### src/rtl/arbiter_rr_n.sv
// arbiter_rr_n
//   N_CH-channel round-robin arbiter feeding a single registered output
//   word, with valid/ready handshaking on every port.
//
// Ports
//   i_clk      clock, rising edge
//   i_reset_n  asynchronous active-low reset
//   i_valid    [N_CH]          per-channel request
//   i_data     [N_CH*DATA_W]   per-channel payload, channel k at [k*DATA_W +: DATA_W]
//   o_ready    [N_CH]          per-channel accept (combinational, one-hot or zero)
//   o_valid    output word valid (registered)
//   o_data     [DATA_W] output payload (registered)
//   o_id       [ID_W]   channel that supplied o_data (registered)
//   i_ready    downstream accept

// Per-channel accept: only the winning channel sees o_ready.
module arbiter_rr_n_lane #(
  parameter int IDX  = 0,
  parameter int ID_W = 2
) (
  input  logic            grant_en,
  input  logic [ID_W-1:0] win_idx,
  input  logic            valid,
  output logic            ready
);
  assign ready = grant_en && valid && (win_idx == ID_W'(IDX));
endmodule

module arbiter_rr_n #(
  parameter int N_CH   = 4,
  parameter int DATA_W = 16,
  parameter int ID_W   = $clog2(N_CH)
) (
  input  logic                     i_clk,
  input  logic                     i_reset_n,
  input  logic [N_CH-1:0]          i_valid,
  input  logic [N_CH*DATA_W-1:0]   i_data,
  output logic [N_CH-1:0]          o_ready,
  output logic                     o_valid,
  output logic [DATA_W-1:0]        o_data,
  output logic [ID_W-1:0]          o_id,
  input  logic                     i_ready
);

  logic [N_CH-1:0][DATA_W-1:0] data_arr;
  logic [ID_W-1:0]             r_last;
  logic [ID_W-1:0]             win_idx;
  logic [ID_W-1:0]             cand;
  logic                        win_found;
  logic                        load;
  logic                        grant_en;
  logic                        xfer_in;

  assign data_arr = i_data;

  // Output register can accept a word when empty or draining this cycle.
  assign load = ~o_valid | i_ready;

  // Rotating search: start just after the last winner, wrap through r_last.
  always_comb begin
    win_found = 1'b0;
    win_idx   = '0;
    cand      = '0;
    for (int off = 1; off <= N_CH; off++) begin
      cand = ID_W'((int'(r_last) + off) % N_CH);
      if (!win_found && i_valid[cand]) begin
        win_found = 1'b1;
        win_idx   = cand;
      end
    end
  end

  // Gated with reset so no source sees an accept while the block is held.
  assign grant_en = load && win_found && i_reset_n;
  assign xfer_in  = grant_en;

  for (genvar k = 0; k < N_CH; k++) begin : g_lane
    arbiter_rr_n_lane #(.IDX(k), .ID_W(ID_W)) u_lane (
      .grant_en (grant_en),
      .win_idx  (win_idx),
      .valid    (i_valid[k]),
      .ready    (o_ready[k])
    );
  end

  always_ff @(posedge i_clk or negedge i_reset_n) begin
    if (!i_reset_n) begin
      o_valid <= 1'b0;
      o_data  <= '0;
      o_id    <= '0;
      r_last  <= ID_W'(N_CH - 1);   // channel 0 wins first
    end else if (xfer_in) begin
      o_valid <= 1'b1;
      o_data  <= data_arr[win_idx];
      o_id    <= win_idx;
      r_last  <= win_idx;
    end else if (o_valid && i_ready) begin
      o_valid <= 1'b0;              // drained, payload kept
    end
  end

endmodule

### config.mk
export PLATFORM = ihp-sg13g2
export DESIGN_NAME = arbiter_rr_n
export DESIGN_NICKNAME = d
export VERILOG_FILES = /design/src/rtl/arbiter_rr_n.sv
export SDC_FILE = /design/constraint.sdc
export NUM_CORES = 1
export LEC_CHECK = 0
export BUFFER_PORTS_ARGS = -buffer_cell sg13g2_buf_2
export CORE_MARGIN = 25
export CORE_UTILIZATION = 40
export DETAILED_ROUTE_END_ITERATION = 12
export HOLD_SLACK_MARGIN = 0.12
export PLACE_DENSITY = 0.83
export REMOVE_ABC_BUFFERS = 1
export SYNTH_ARGS = -nofsm -noshare
export SYNTH_HDL_FRONTEND = slang
export SYNTH_SLANG_ARGS = --single-unit
### constraint.sdc
create_clock -name i_clk -period 1.3 [get_ports i_clk]
set_clock_uncertainty 0.05 [all_clocks]
set_input_delay 0.26 -clock i_clk [delete_from_list [all_inputs] [get_ports i_clk]]
set_output_delay 0.26 -clock i_clk [all_outputs]
set_load 0.02 [all_outputs]
# Word-level counts from Yosys, hierarchy flattened
# Cells that the tools add are included.
[word_totals]
regBits = 21
latchBits = 0
ram_bits = 0
mem_bits_ro = 0
inputBits = 71
output_inout_bits = 23
elab_cells = 57
n_memories = 0
[classes]
n_addsub = 4
n_mul = 0
n_div = 0
magnitude_cmp = 5
n_eq_ne = 3
n_shift = 0
mux = 20
bitwise_logic = 2
reduce_logical = 19
[ops]
columns = ["op", "n"]
rows = [
  ["binary-select mux 16 bit (select 2 bit)", 1],
  ["two-way mux 16 bit", 1],
  ["< comparator 2 x 3 -> 1 bit, second input constant", 5],
  ["logical AND 1 bit", 14],
  ["two-way mux 1 bit", 10],
  ["binary-select mux 1 bit (select 2 bit)", 4],
  ["two-way mux 2 bit", 4],
  ["adder 2 x 1 -> 2 bit, second input constant", 2],
  ["adder 2 bit, second input constant", 2],
  ["equality test 2 bit, second input constant", 2],
  ["zero test 1 bit", 3],
  ["equality test 2 x 1 -> 1 bit, second input constant", 1],
  ["zero test 2 bit", 1],
  ["nonzero test 2 bit", 1],
  ["inverter 1 bit", 1],
  ["OR 1 bit", 1],
]

# Logic depth before layout (Yosys ltp)
# Gate-level depths: netlist (run 1).
[logic_depth]
depth_word = 17
mapped_depth = 8
depth_no_buf = 5

# Hierarchy
# A second synthesis (run 1) with hierarchy kept.
[unflattened]
cells_unflattened = 144
area_unflattened_um2 = 2499.6
[by_module_without_submodules]
columns = ["mod", "instances", "cells_each", "area_each_um2", "seq_area_each_um2"]
rows = [
  ["arbiter_rr_n", 1, 137, 2414.4, 1028.8],
  ["arbiter_rr_n_lane (g_lane[1].u_lane ...)", 2, 2, 21.8, 0.0],
  ["arbiter_rr_n_lane (g_lane[0].u_lane)", 1, 2, 27.2, 0.0],
  ["arbiter_rr_n_lane (g_lane[3].u_lane)", 1, 1, 14.5, 0.0],
]

# Worst setup path after synthesis (run 1)
# Ideal clock, no wire load.
[synth_path]
kind = "in2out"
startpoint = "input i_valid[1]"
endpoint = "output o_ready[0]"
arrival_time_ns = 1.076
path_slack_ns = -0.086
path_stages = 8
n_path_buf = 3
cell_sequence = "and2_1 a21o_1 a221oi_1 buf_4 buf_16 inv_1 nor3_1 buf_1"
[synth_between]
elab_chain_len = 16
[synth_lines]
columns = ["element", "line_no", "text"]
rows = [
  ["start: declaration", "36", "input logic [N_CH-1:0] i_valid,"],
  ["binary-select mux 1 bit (select 2 bit)", "66", "if (!win_found && i_valid[cand]) begin"],
  ["two-way mux 1 bit (not written as such)", "66", ""],
  ["two-way mux 1 bit", "66", ""],
  ["zero test 1 bit", "66", ""],
  ["logical AND 1 bit", "66", ""],
  ["two-way mux 1 bit", "66", ""],
  ["zero test 1 bit", "66", ""],
  ["logical AND 1 bit", "66", ""],
  ["two-way mux 1 bit", "66", ""],
  ["zero test 1 bit", "66", ""],
  ["logical AND 1 bit", "66", ""],
  ["two-way mux 1 bit", "66", ""],
  ["logical AND 1 bit (2 in a row)", "74", "assign grant_en = load && win_found && i_reset_n;"],
  ["logical AND 1 bit", "26", "assign ready = grant_en && valid && (win_idx == ID_W'(IDX));"],
  ["logical AND 1 bit (*)", "26", ""],
  ["end: declaration", "38", "output logic [N_CH-1:0] o_ready,"],
]
# Mark *: on every way between the ends. The rest lies on a longest branch, timed or not. The select of a mux whose other input is x is not followed.

# Worst setup path in the final report (run 1)
[layout_path]
startpoint = "register r_last[0]"
endpoint = "output o_ready[1]"
[layout_between]
elab_chain_len = 17
[layout_lines]
columns = ["element", "line_no", "text"]
rows = [
  ["start: declaration", "46", "logic [ID_W-1:0] r_last;"],
  ["start signal: assignment", "91", "r_last <= ID_W'(N_CH - 1);"],
  ["start signal: assignment", "96", "r_last <= win_idx;"],
  ["adder 2 x 1 -> 2 bit", "65", "cand = ID_W'((int'(r_last) + off) % N_CH);"],
  ["binary-select mux 1 bit (select 2 bit)", "66", ""],
  ["two-way mux 1 bit (not written as such)", "66", ""],
  ["two-way mux 1 bit", "66", ""],
  ["zero test 1 bit", "66", ""],
  ["logical AND 1 bit", "66", ""],
  ["two-way mux 1 bit", "66", ""],
  ["zero test 1 bit", "66", ""],
  ["logical AND 1 bit", "66", ""],
  ["two-way mux 1 bit", "66", ""],
  ["zero test 1 bit", "66", ""],
  ["logical AND 1 bit", "66", ""],
  ["two-way mux 1 bit", "66", ""],
  ["logical AND 1 bit (2 in a row)", "74", ""],
  ["logical AND 1 bit", "26", ""],
  ["logical AND 1 bit (*)", "26", ""],
]
# Marked as above.

==> results of run 1 <==
[layout make-up]
| class | instances | area [µm²] | area share [%] |
|---|---|---|---|
| clock inverters | 3 | 16.3 | 0.457 |
| clock buffers | 5 | 72.6 | 2.03 |
| inverters | 4 | 21.8 | 0.609 |
| flip-flops and latches | 21 | 1030 | 28.8 |
| repair buffers | 128 | 1250 | 34.9 |
| multi-input cells | 60 | 1190 | 33.3 |
[sequential cells by signal, indices dropped and copies added (netlist names)]
register / cells
o_data: 16
o_valid: 1
o_id: 2
r_last: 2
[cell usage after synthesis]
master,count
nand2_1,4
a21o_1,2
buf_2,2
mux4_1,16
a221oi_1,1
mux2_1,17
dfrbpq_1,21
nor3_1,3
a21oi_1,2
a22oi_1,1
or2_1,1
nand3_1,1
o21ai_1,2
buf_4,4
nor2_1,2
nand2b_1,3
and2_1,3
buf_16,2
or2_2,2
buf_1,4
inv_1,4
[what timing repair did]
action	in CTS	in global routing
pin swaps	2	0
setup buffers	3	4
gates resized for setup	4	6
endpoints found under the setup margin	19	20
[logic make-up (layout without fill, tap and decap cells)]
kind of cell / count (synthesis) / in the layout / synth area share, %
mux: 33 / 33 / 38.0
flops: 21 / 21 / 42.6
simple gates: 19 / 19 / 6.83
buf+inv: 16 / 140 / 9.01
compound gates: 8 / 8 / 3.60
[per-stage QoR]
| step | utilization, % | instance area (µm²) | hold slack, ns |
|---|---|---|---|
| after global placement | 57.8 | 3380 | 0.248 |
| final | 61.2 | 3580 | 0.221 |
| after CTS | 59.9 | 3500 | 0.216 |
| after detailed placement | 57.8 | 3380 | 0.250 |
| after global routing | 61.2 | 3580 | 0.226 |
| after floorplan | - | 2220 | 0.222 |
[path summary, 6_finish.rpt]
path                            startpoint    endpoint  slack, ns
worst max-delay path             r_last[0]  o_ready[1]      -0.14
worst min-delay path               i_ready     o_valid       0.22
worst max register to register   r_last[0]   o_data[9]      -0.13
worst min register to register     o_valid     o_valid       0.26
max in group asynchronous        i_reset_n   o_data[6]       0.38
min in group asynchronous        i_reset_n   o_data[7]       0.39
[layer usage]
layer	track usage, %	vias to the layer above
Metal5	0	-
Metal1	-	639
Metal4	0	0
Metal2	12.2	464
Metal3	10.5	6
[worst max-delay path, cell delays in order, from the launching register on]
cell      delay, ns
dfrbpq_1       0.19
and2_1         0.08
a21o_1         0.11
a221oi_1       0.16
buf_4          0.15
buf_2          0.11
nor3_1         0.05
buf_2          0.11
[power breakdown]
part	switching, mW	internal [mW]	total, mW
combinational	0.468	0.666	1.13
clock	0.147	0.149	0.296
sequential	0.0809	1.18	1.26
==> impl_metrics.csv, run 1 <==
group,metric,value,unit
clocking,numCtsBuffers,5,
sta,worstMarginPinSlew,0.192,ns
finish,drive_gt1_share,52.5,%
logic_synthesis,synth_top_area_share,42.6,%
finish,layout_commonest_cell,"buf_2",
floorplanning,start_util,41.4,%
finish,fillers,293,
placed_design,dp_cells,207,
sta,max_freq,694,MHz
route,wl_per_cell,31.7,µm
worst_setup_path,cp.required,0.99,ns
route,wl_metal3,3.65,mm
finish,nNetsFinal,291,
clocking,clk_latency,0.19,ns
floorplanning,rows,20,
route,detail-route-antenna-nets,0,
logic_synthesis,synth_area,0.00242,mm²
min_path,holdPathStages,3,
worst_setup_path,startpoint_type,"register",
sta,setup_viol,18,
sta,drv_fanout,0,
route,drt-total-wl,7.00,mm
sta,hold_violations,0,
logic_synthesis,avgSynthCellArea,24.9,µm²
finish,instances_no_fill,221,
global_routing,grt_first_pass_wirelength,9.67,mm
logic_synthesis,synth-seq-area-share,42.6,%
worst_setup_path,r2r_cells,8,
placed_design,portBuffers,93,
placed_design,pre_cts_ws,-0.172,ns
clocking,clock-sinks,21,
finish,area_growth,48.0,%
floorplanning,die_x,128,µm
global_routing,gr-total-overflow,0,
global_routing,grt_max_degree,9,
route,wl_metal2,3.33,mm
route,top_layer,"Metal4",
logic_synthesis,yosysTopAreaCell,"dfrbpq_1",
logic_synthesis,yosys_warnings,1,
clocking,clkSlewWorstSetupHoldPaths,0.04,ns
worst_setup_path,arrival,1.13,ns
placed_design,dp_hpwl,6.21,mm
clocking,clk_root_buffer_cell,"buf_4",
route,remaining_drc_errors,0,
sta,setup_ws,-0.142,ns
floorplanning,ioPinCount,94,
clocking,cts-htree-levels,2,
global_routing,track_usage,5.66,%
logic_synthesis,synth.area.top_cells,"dfrbpq_1, mux4_1, mux2_1",
outcome,violations,"negative setup slack",
worst_setup_path,path_max_fanout,5,
sta,rsz0062_at_grt,"true",
finish,n_antenna_cell,0,
placed_design,gp_congestion,0.631,
global_routing,grt_pass1_vias,1269,
sta,fin_tns_setup,-2.00,ns
logic_synthesis,synthCells,97,
sta,post-route-period-util,111,%
route,via_per_inst,5.02,
floorplanning,well_tap_count,0,
logic_synthesis,ys_ff_latch,21,
worst_setup_path,path_class,"reg2out",
sta,post-route-min-period,1.44,ns
logic_synthesis,yosysUniqueCellTypes,21,
sta,maxSlewHeadroom,92.3,%
floorplanning,dieArea,0.0163,mm²
route,vias,1109,
clocking,cts_hold_buf,0,
clocking,cts_tree,"built",
worst_setup_path,critPathCaptureType,"output port",
pwr,vdd_drop_max,6.76,mV
job,maxCapViolCount,0,
sta,drv_slew,0,
route,firstDrtPassIters,5,
pwr,leakagePower,174,nW
global_routing,grt_antenna_before_repair,0,
route,wl_metal4,23,µm
route,first_iter_violations,57,
pwr,power.density,753,mW/mm²
finish,final_cell_mix,"buf_2, buf_1, dfrbpq_1, mux2_1, mux4_1",
clocking,clockBufferDepth,2,
floorplanning,core_area,0.00584,mm²
outcome,status,"finished with violations",
floorplanning,die_h,128,µm
min_path,min_path_type,"in2reg",
pwr,power,2.69,mW
(Power assumes the default switching activity.)
==> run 2, diff against run 1 <==
--- a/config.mk
+++ b/config.mk
@@ -7,11 +7,13 @@
 export LEC_CHECK = 0
 export BUFFER_PORTS_ARGS = -buffer_cell sg13g2_buf_2
 export CORE_MARGIN = 25
-export CORE_UTILIZATION = 40
+export CORE_UTILIZATION = 41
 export DETAILED_ROUTE_END_ITERATION = 12
 export HOLD_SLACK_MARGIN = 0.12
-export PLACE_DENSITY = 0.83
+export PLACE_DENSITY = 0.84
 export REMOVE_ABC_BUFFERS = 1
+export SETUP_SLACK_MARGIN = 0.02
 export SYNTH_ARGS = -nofsm -noshare
 export SYNTH_HDL_FRONTEND = slang
+export SYNTH_HIERARCHICAL = 1
 export SYNTH_SLANG_ARGS = --single-unit
==> run 2 against run 1 <==
Net effect: the run still ends with negative setup slack unresolved; total power down 4.9%; sequential power barely moved; sequential cell count stayed put; final cell count rose by 25%; critical path depth decreased by 2; global-route usage increased by 0.42 points; core utilization up 2.4 points; register-to-register slack improved by 0.13 ns; first-iteration DRC count is 70% higher; largest cell class is now multi-input gates; largest power group unchanged.
==> impl_metrics.csv, run 2 <==
group,metric,value,unit
sta,drv_fanout,0,
logic_synthesis,synth-compound-area-share,10.1,%
worst_setup_path,cp.required,0.99,ns
floorplanning,die_x,128,µm
logic_synthesis,yosys_warnings,7,
worst_setup_path,path_class,"reg2out",
sta,drv_slew,0,
logic_synthesis,synth-seq-area-share,41.2,%
job,maxCapViolCount,0,
route,firstDrtPassIters,4,
logic_synthesis,yosysMostFrequentCell,"nand2_1",
finish,area_growth,48.5,%
finish,final_cell_mix,"buf_2, nand2_1, mux2_1, buf_1, dfrbpq_1",
global_routing,gr-total-overflow,0,
placed_design,dp_hpwl,6.32,mm
route,via_per_inst,5.22,
placed_design,portBuffers,93,
route,detail-route-antenna-nets,0,
clocking,cts-htree-levels,2,
route,wl_per_cell,27.0,µm
clocking,cts_hold_buf,0,
floorplanning,well_tap_count,0,
clocking,clk_root_buffer_cell,"buf_4",
clocking,clock-sinks,21,
worst_setup_path,path_max_fanout,4,
outcome,status,"finished with violations",
finish,nNetsFinal,346,
floorplanning,dieArea,0.0164,mm²
placed_design,gp_congestion,0.553,
clocking,cts_tree,"built",
floorplanning,ioPinCount,94,
logic_synthesis,yosysUniqueCellTypes,26,
route,drt-total-wl,7.45,mm
finish,drive_gt1_share,43.8,%
min_path,min_path_type,"in2reg",
worst_setup_path,r2r_cells,9,
route,vias,1442,
logic_synthesis,synth_comb_area_leader,"multiplexers",
logic_synthesis,synth_area,0.00250,mm²
placed_design,place_area,0.00351,mm²
logic_synthesis,synth.area.top_cells,"dfrbpq_1, mux2_1, nand2_1",
min_path,holdPathStages,3,
logic_synthesis,synthCells,144,
sta,setup_ws,-0.0667,ns
pwr,vdd_drop_max,10.1,mV
logic_synthesis,avgSynthCellArea,17.4,µm²
finish,regArea,0.00103,mm²
sta,post-route-period-util,105,%
logic_synthesis,yosysTopAreaCell,"dfrbpq_1",
logic_synthesis,synth_top_area_share,41.2,%
finish,regMostFlops,"o_data",
sta,hold_violations,0,
sta,post-route-min-period,1.37,ns
clocking,numCtsBuffers,5,
pwr,power.density,690,mW/mm²
logic_synthesis,synth_xor_xnor_area_share,0,%
global_routing,grt_first_pass_wirelength,10.7,mm
sta,max_freq,732,MHz
sta,rsz0062_at_grt,"true",
finish,top_regs,"o_data: 16 flops, o_id: 2 flops, r_last: 2 flops",
logic_synthesis,yosys.area_share.simple,18.2,%
worst_setup_path,startpoint_type,"register",
clocking,clkSlewWorstSetupHoldPaths,0.04,ns
pwr,leakagePower,157,nW
finish,largest_register_ffs,16,
logic_synthesis,muxShareOfSynthArea,24.0,%
worst_setup_path,slowest_stage,"dfrbpq_2",
global_routing,grt_max_degree,9,
sta,setup_viol,5,
finish,fin_area,0.00371,mm²
worst_setup_path,crit_path_max_incr_delay,0.20,ns
worst_setup_path,crit_chain,"and2_1 > a221oi_1 > buf_2 > and4_1 > buf_8",
worst_setup_path,cp_num_buf_inv,2,
logic_synthesis,yosys-top-cells-count,"nand2_1, mux2_1, dfrbpq_1",
logic_synthesis,synth-main-ff-cell,"dfrbpq_1",
outcome,violations,"negative setup slack",
finish,layout_commonest_cell,"buf_2",
worst_setup_path,critPathCaptureType,"output port",
global_routing,track_usage,6.08,%
finish,n_antenna_cell,0,
route,remaining_drc_errors,0,
floorplanning,core_area,0.00584,mm²
global_routing,grt_pass1_vias,1578,
clocking,clk_latency,0.19,ns
floorplanning,die_h,128,µm
worst_setup_path,arrival,1.06,ns
worst_setup_path,critPathTopFamily,"simple AND/OR/NAND/NOR gates",
floorplanning,rows,20,
logic_synthesis,ys_ff_latch,21,
worst_setup_path,cp.depth,5,
clocking,clockBufferDepth,2,
sta,hold_slack,0.243,ns
finish,fillers,323,
sta,worstMarginPinSlew,0.218,ns
sta,maxSlewHeadroom,91.3,%
finish,multi_input_area,0.00131,mm²
global_routing,grt_antenna_before_repair,0,
floorplanning,start_util,42.8,%
route,first_iter_violations,97,
## run 2: per-layer routing
layer | GRT usage [%] | vias to the layer above | wire length [µm]
Metal5 | 0 | - | 0
Metal4 | 0 | 0 | 68
Metal3 | 9.62 | 18 | 3320
Metal2 | 15.4 | 633 | 4060
Metal1 | - | 791 | -
## run 2: metrics by stage
| step | TNS, ns | cells | setup WS, ns | total power, mW | util (%) |
|---|---|---|---|---|---|
| after floorplan | -6.84 | 136 | -0.532 | 1.78 | - |
| after global placement | -0.632 | 259 | -0.0773 | 2.20 | 60.1 |
| after detailed placement | -1.35 | 259 | -0.0975 | 2.23 | 60.1 |
| after CTS | -0.129 | 274 | -0.0517 | 2.56 | 63.2 |
| after global routing | -1.20 | 276 | -0.116 | 2.69 | 63.6 |
| final | -0.194 | 276 | -0.0667 | 2.56 | 63.6 |
## run 2: area by class of cell
class / instances / share of cell area (%)
flip-flops and latches: 21 / 27.8
multi-input cells: 110 / 35.2
repair buffers: 132 / 33.6
clock buffers: 5 / 1.95
clock inverters: 3 / 0.440
inverters: 5 / 1.03
## run 2: worst paths after layout
kind | from | endpoint | slack, ns
worst max-delay path | r_last[0] | o_ready[3] | -0.07
worst min-delay path | i_ready | o_valid | 0.24
worst max register to register | r_last[0] | o_data[4] | 0
worst min register to register | o_id[1] | o_id[1] | 0.26
max in group asynchronous | i_reset_n | o_data[13] | 0.42
min in group asynchronous | i_reset_n | o_data[1] | 0.30
## run 2: worst min-delay path, delay by kind of cell
kind | cells | cell delay, ns
buffers and inverters | 1 | 0.05
AND/OR/NAND/NOR | 2 | 0.14
## run 2: kinds of logic (layout without fill, tap and decap cells)
kind of cell | Yosys count | in the layout
AOI/OAI and AO/OA | 23 | 23
buffers and inverters | 13 | 145
DFF | 21 | 21
muxes | 33 | 33
and+or+nand+nor | 54 | 54
## run 2: power by group
part,switching [mW],internal (mW)
clock,0.145,0.149
sequential,0.0752,1.15
combinational,0.478,0.564
## run 2: timing repair
item | CTS | global route
pin swaps | 3 | 2
endpoints found under the setup margin | 4 | 21
hold endpoints to repair | 0 | 0
gates cloned | 0 | 0
resized for setup | 9 | 3
setup buffers | 7 | 3
==> run 3, diff against run 2 <==
--- a/config.mk
+++ b/config.mk
@@ -5,14 +5,17 @@
 export SDC_FILE = /design/constraint.sdc
 export NUM_CORES = 1
 export LEC_CHECK = 0
+export ABC_AREA = 1
 export BUFFER_PORTS_ARGS = -buffer_cell sg13g2_buf_2
 export CORE_MARGIN = 25
-export CORE_UTILIZATION = 41
+export CORE_UTILIZATION = 45
 export DETAILED_ROUTE_END_ITERATION = 12
 export HOLD_SLACK_MARGIN = 0.12
-export PLACE_DENSITY = 0.84
+export PLACE_DENSITY = 0.83
+export RECOVER_POWER = 100
 export REMOVE_ABC_BUFFERS = 1
 export SETUP_SLACK_MARGIN = 0.02
+export SKIP_CTS_REPAIR_TIMING = 1
 export SYNTH_ARGS = -nofsm -noshare
 export SYNTH_HDL_FRONTEND = slang
 export SYNTH_HIERARCHICAL = 1
==> run 3 against run 2 <==
Net effect: the flow still finishes with violations (negative setup slack); via count rose by 64%; total power grew 110%; global-route usage rose by 0.79 points; non-clock buffer count rose by 36; die area grew 17%; wire length grew 37%; clock power about the same; combinational power grew to 3.5 times the previous value; critical path type unchanged; critical endpoint is now o_ready[2]; largest power group is now combinational logic; highest routed layer unchanged.
==> impl_metrics.csv, run 3 <==
group,metric,value,unit
global_routing,grt_antenna_before_repair,0,
floorplanning,dieArea,0.0192,mm²
worst_setup_path,cp-startpoint,"r_last[0]",
global_routing,grt_max_degree,9,
worst_setup_path,crit_path_max_incr_delay,0.21,ns
clocking,clk_root_buffer_cell,"buf_4",
worst_setup_path,crit_chain,"buf_8 > inv_8 > nand2_2 > nand2_2 > nor2_2 > nand4_1 > nand3_1 > buf_2 > nand2_2 > nor2_2 > buf_8",
global_routing,grt.busiest_layer,"Metal2",
sta,setup_viol,24,
global_routing,track_usage,6.88,%
logic_synthesis,yosysTopAreaCell,"dfrbpq_1",
route,via_per_inst,5.07,
floorplanning,ioPinCount,94,
sta,drv_fanout,0,
worst_setup_path,slowest_stage,"dfrbpq_2",
min_path,min_from,"i_ready",
logic_synthesis,synth-seq-area-share,29.1,%
floorplanning,start_util,46.3,%
logic_synthesis,ys_ff_latch,21,
global_routing,globalRoutemetal4Util,0,%
floorplanning,core_area,0.00764,mm²
global_routing,gr-usage-metal2,17.9,%
sta,post-route-min-period,1.71,ns
sta,post-route-period-util,132,%
clocking,clkSlewWorstSetupHoldPaths,0.04,ns
worst_setup_path,startpoint_type,"register",
route,firstDrtPassIters,4,
finish,n_antenna_cell,0,
logic_synthesis,synth.area.top_cells,"dfrbpq_1, nand3_1, nand2_2",
outcome,violations,"negative setup slack",
worst_setup_path,path_common_cell,"nand2_2",
worst_setup_path,path_max_fanout,8,
global_routing,grt_pass1_vias,2375,
placed_design,dp_hpwl,8.39,mm
clocking,cts_tree,"built",
worst_setup_path,r2r-start,"r_last[0]",
job,maxCapViolCount,0,
logic_synthesis,yosysUniqueCellTypes,25,
pwr,vdd_drop_max,10.4,mV
floorplanning,rows,23,
worst_setup_path,critPathCaptureType,"output port",
logic_synthesis,synth-main-ff-cell,"dfrbpq_1",
sta,setup_ws,-0.413,ns
finish,area_growth,43.9,%
worst_setup_path,path_class,"reg2out",
pwr,power.density,1050,mW/mm²
pwr,power,5.36,mW
sta,hold_slack,0.232,ns
outcome,status,"finished with violations",
clocking,cts-htree-levels,2,
finish,drive_gt1_share,37.6,%
floorplanning,well_tap_count,0,
finish,layout_commonest_cell,"nand3_1",
placed_design,portBuffers,93,
clocking,clockBufferDepth,2,
global_routing,grt_use_metal3,10.4,%
finish,final_cell_mix,"nand3_1, buf_2, buf_1, inv_1, nand2_1",
logic_synthesis,yosysMostFrequentCell,"nand3_1",
logic_synthesis,synth_area,0.00354,mm²
worst_setup_path,endpoint,"o_ready[2]",
placed_design,gp_congestion,0.547,
route,wl_per_cell,21.9,µm
route,first_iter_violations,155,
route,drt-total-wl,10.2,mm
logic_synthesis,yosys_warnings,7,
clocking,clock-sinks,21,
logic_synthesis,synthCells,305,
route,remaining_drc_errors,0,
sta,max_freq,584,MHz
global_routing,grt_first_pass_wirelength,15.1,mm
sta,maxSlewHeadroom,91.5,%
finish,nNetsFinal,536,
logic_synthesis,synth_top_area_share,29.1,%
finish,regMostFlops,"o_data",
pwr,leakagePower,194,nW
route,vias,2364,
floorplanning,die_x,139,µm
sta,hold_violations,0,
min_path,min_path_type,"in2reg",
sta,rsz0062_at_grt,"true",
worst_setup_path,cp_num_buf_inv,4,
worst_setup_path,cp.depth,11,
floorplanning,die_h,139,µm
worst_setup_path,arrival,1.40,ns
finish,largest_register_ffs,16,
worst_setup_path,cp.required,0.99,ns
global_routing,gr-total-overflow,0,
worst_setup_path,r2r_slack,-0.22,ns
sta,drv_slew,0,
worst_setup_path,reg2reg_to,"o_data[5]",
finish,top_regs,"o_data: 16 flops, o_id: 2 flops, r_last: 2 flops",
clocking,numCtsBuffers,5,
logic_synthesis,yosys-top-cells-count,"nand3_1, inv_1, nand2_1",
clocking,clk_latency,0.19,ns
route,detail-route-antenna-nets,0,
worst_setup_path,r2r_cells,14,
sta,worstMarginPinSlew,0.214,ns
logic_synthesis,avgSynthCellArea,11.6,µm²
worst_setup_path,critPathTopFamily,"simple AND/OR/NAND/NOR gates",
==> run 3: report_power, final <==
| part | internal [mW] | switching [mW] |
|---|---|---|
| Sequential | 1.32 | 0.101 |
| Clock | 0.149 | 0.149 |
| Combinational | 1.65 | 1.98 |
| Total | 3.13 | 2.23 |
==> run 3: metal layers <==
metal / vias up / wire [µm]
Metal5: - / 0
Metal4: 0 / 329
Metal3: 71 / 4110
Metal2: 1016 / 5760
Metal1: 1277 / -
==> run 3: logic make-up after synthesis <==
| logic type | after synthesis | share of synthesized area [%] |
|---|---|---|
| xor+xnor | 2 | 0.821 |
| simple gates | 199 | 51.4 |
| flops | 21 | 29.1 |
| compound gates | 5 | 1.64 |
| buf+inv | 78 | 17.0 |
==> run 3: worst min path at each step <==
stage	endpoint	slack, ns	cells after the start
finish	o_valid	0.23	3
global route	o_valid	0.24	3
CTS	o_valid	0.23	3
detailed placement	o_id[0]	0.23	2
global placement	o_id[0]	0.23	2
floorplan	o_id[0]	0.28	2
==> run 3: through the flow <==
stage | area (µm²) | utilization (%) | cells | setup TNS (ns) | setup WS [ns]
floorplan | 3300 | - | 290 | -13.74 | -0.822
global placement | 4720 | 61.7 | 444 | -4.03 | -0.227
detailed placement | 4720 | 61.7 | 444 | -5.04 | -0.291
CTS | 4800 | 62.9 | 452 | -5.93 | -0.429
global route | 5090 | 66.7 | 466 | -7.22 | -0.515
finish | 5090 | 66.7 | 466 | -4.74 | -0.413
==> run 3: final cells by class <==
type / instances / area (µm²)
repair buffers: 168 / 1650
flip-flops and latches: 21 / 1030
multi-input cells: 206 / 1950
fillers: 419 / 2540
clock buffers: 5 / 72.6
clock inverters: 3 / 16.3
inverters: 63 / 370
==> run 3: worst register-to-register path: stages, from the launching register on <==
cell and delay (ns):
dfrbpq_2 0.21, buf_8 0.08, xnor2_1 0.13, buf_1 0.12, nand2_2 0.06, nand2_1 0.06, nand2_1 0.08, nand2_2 0.05
nand2_2 0.05, buf_2 0.09, buf_8 0.09, buf_2 0.11, nand3_1 0.05, nand3_1 0.11, nand3_1 0.07
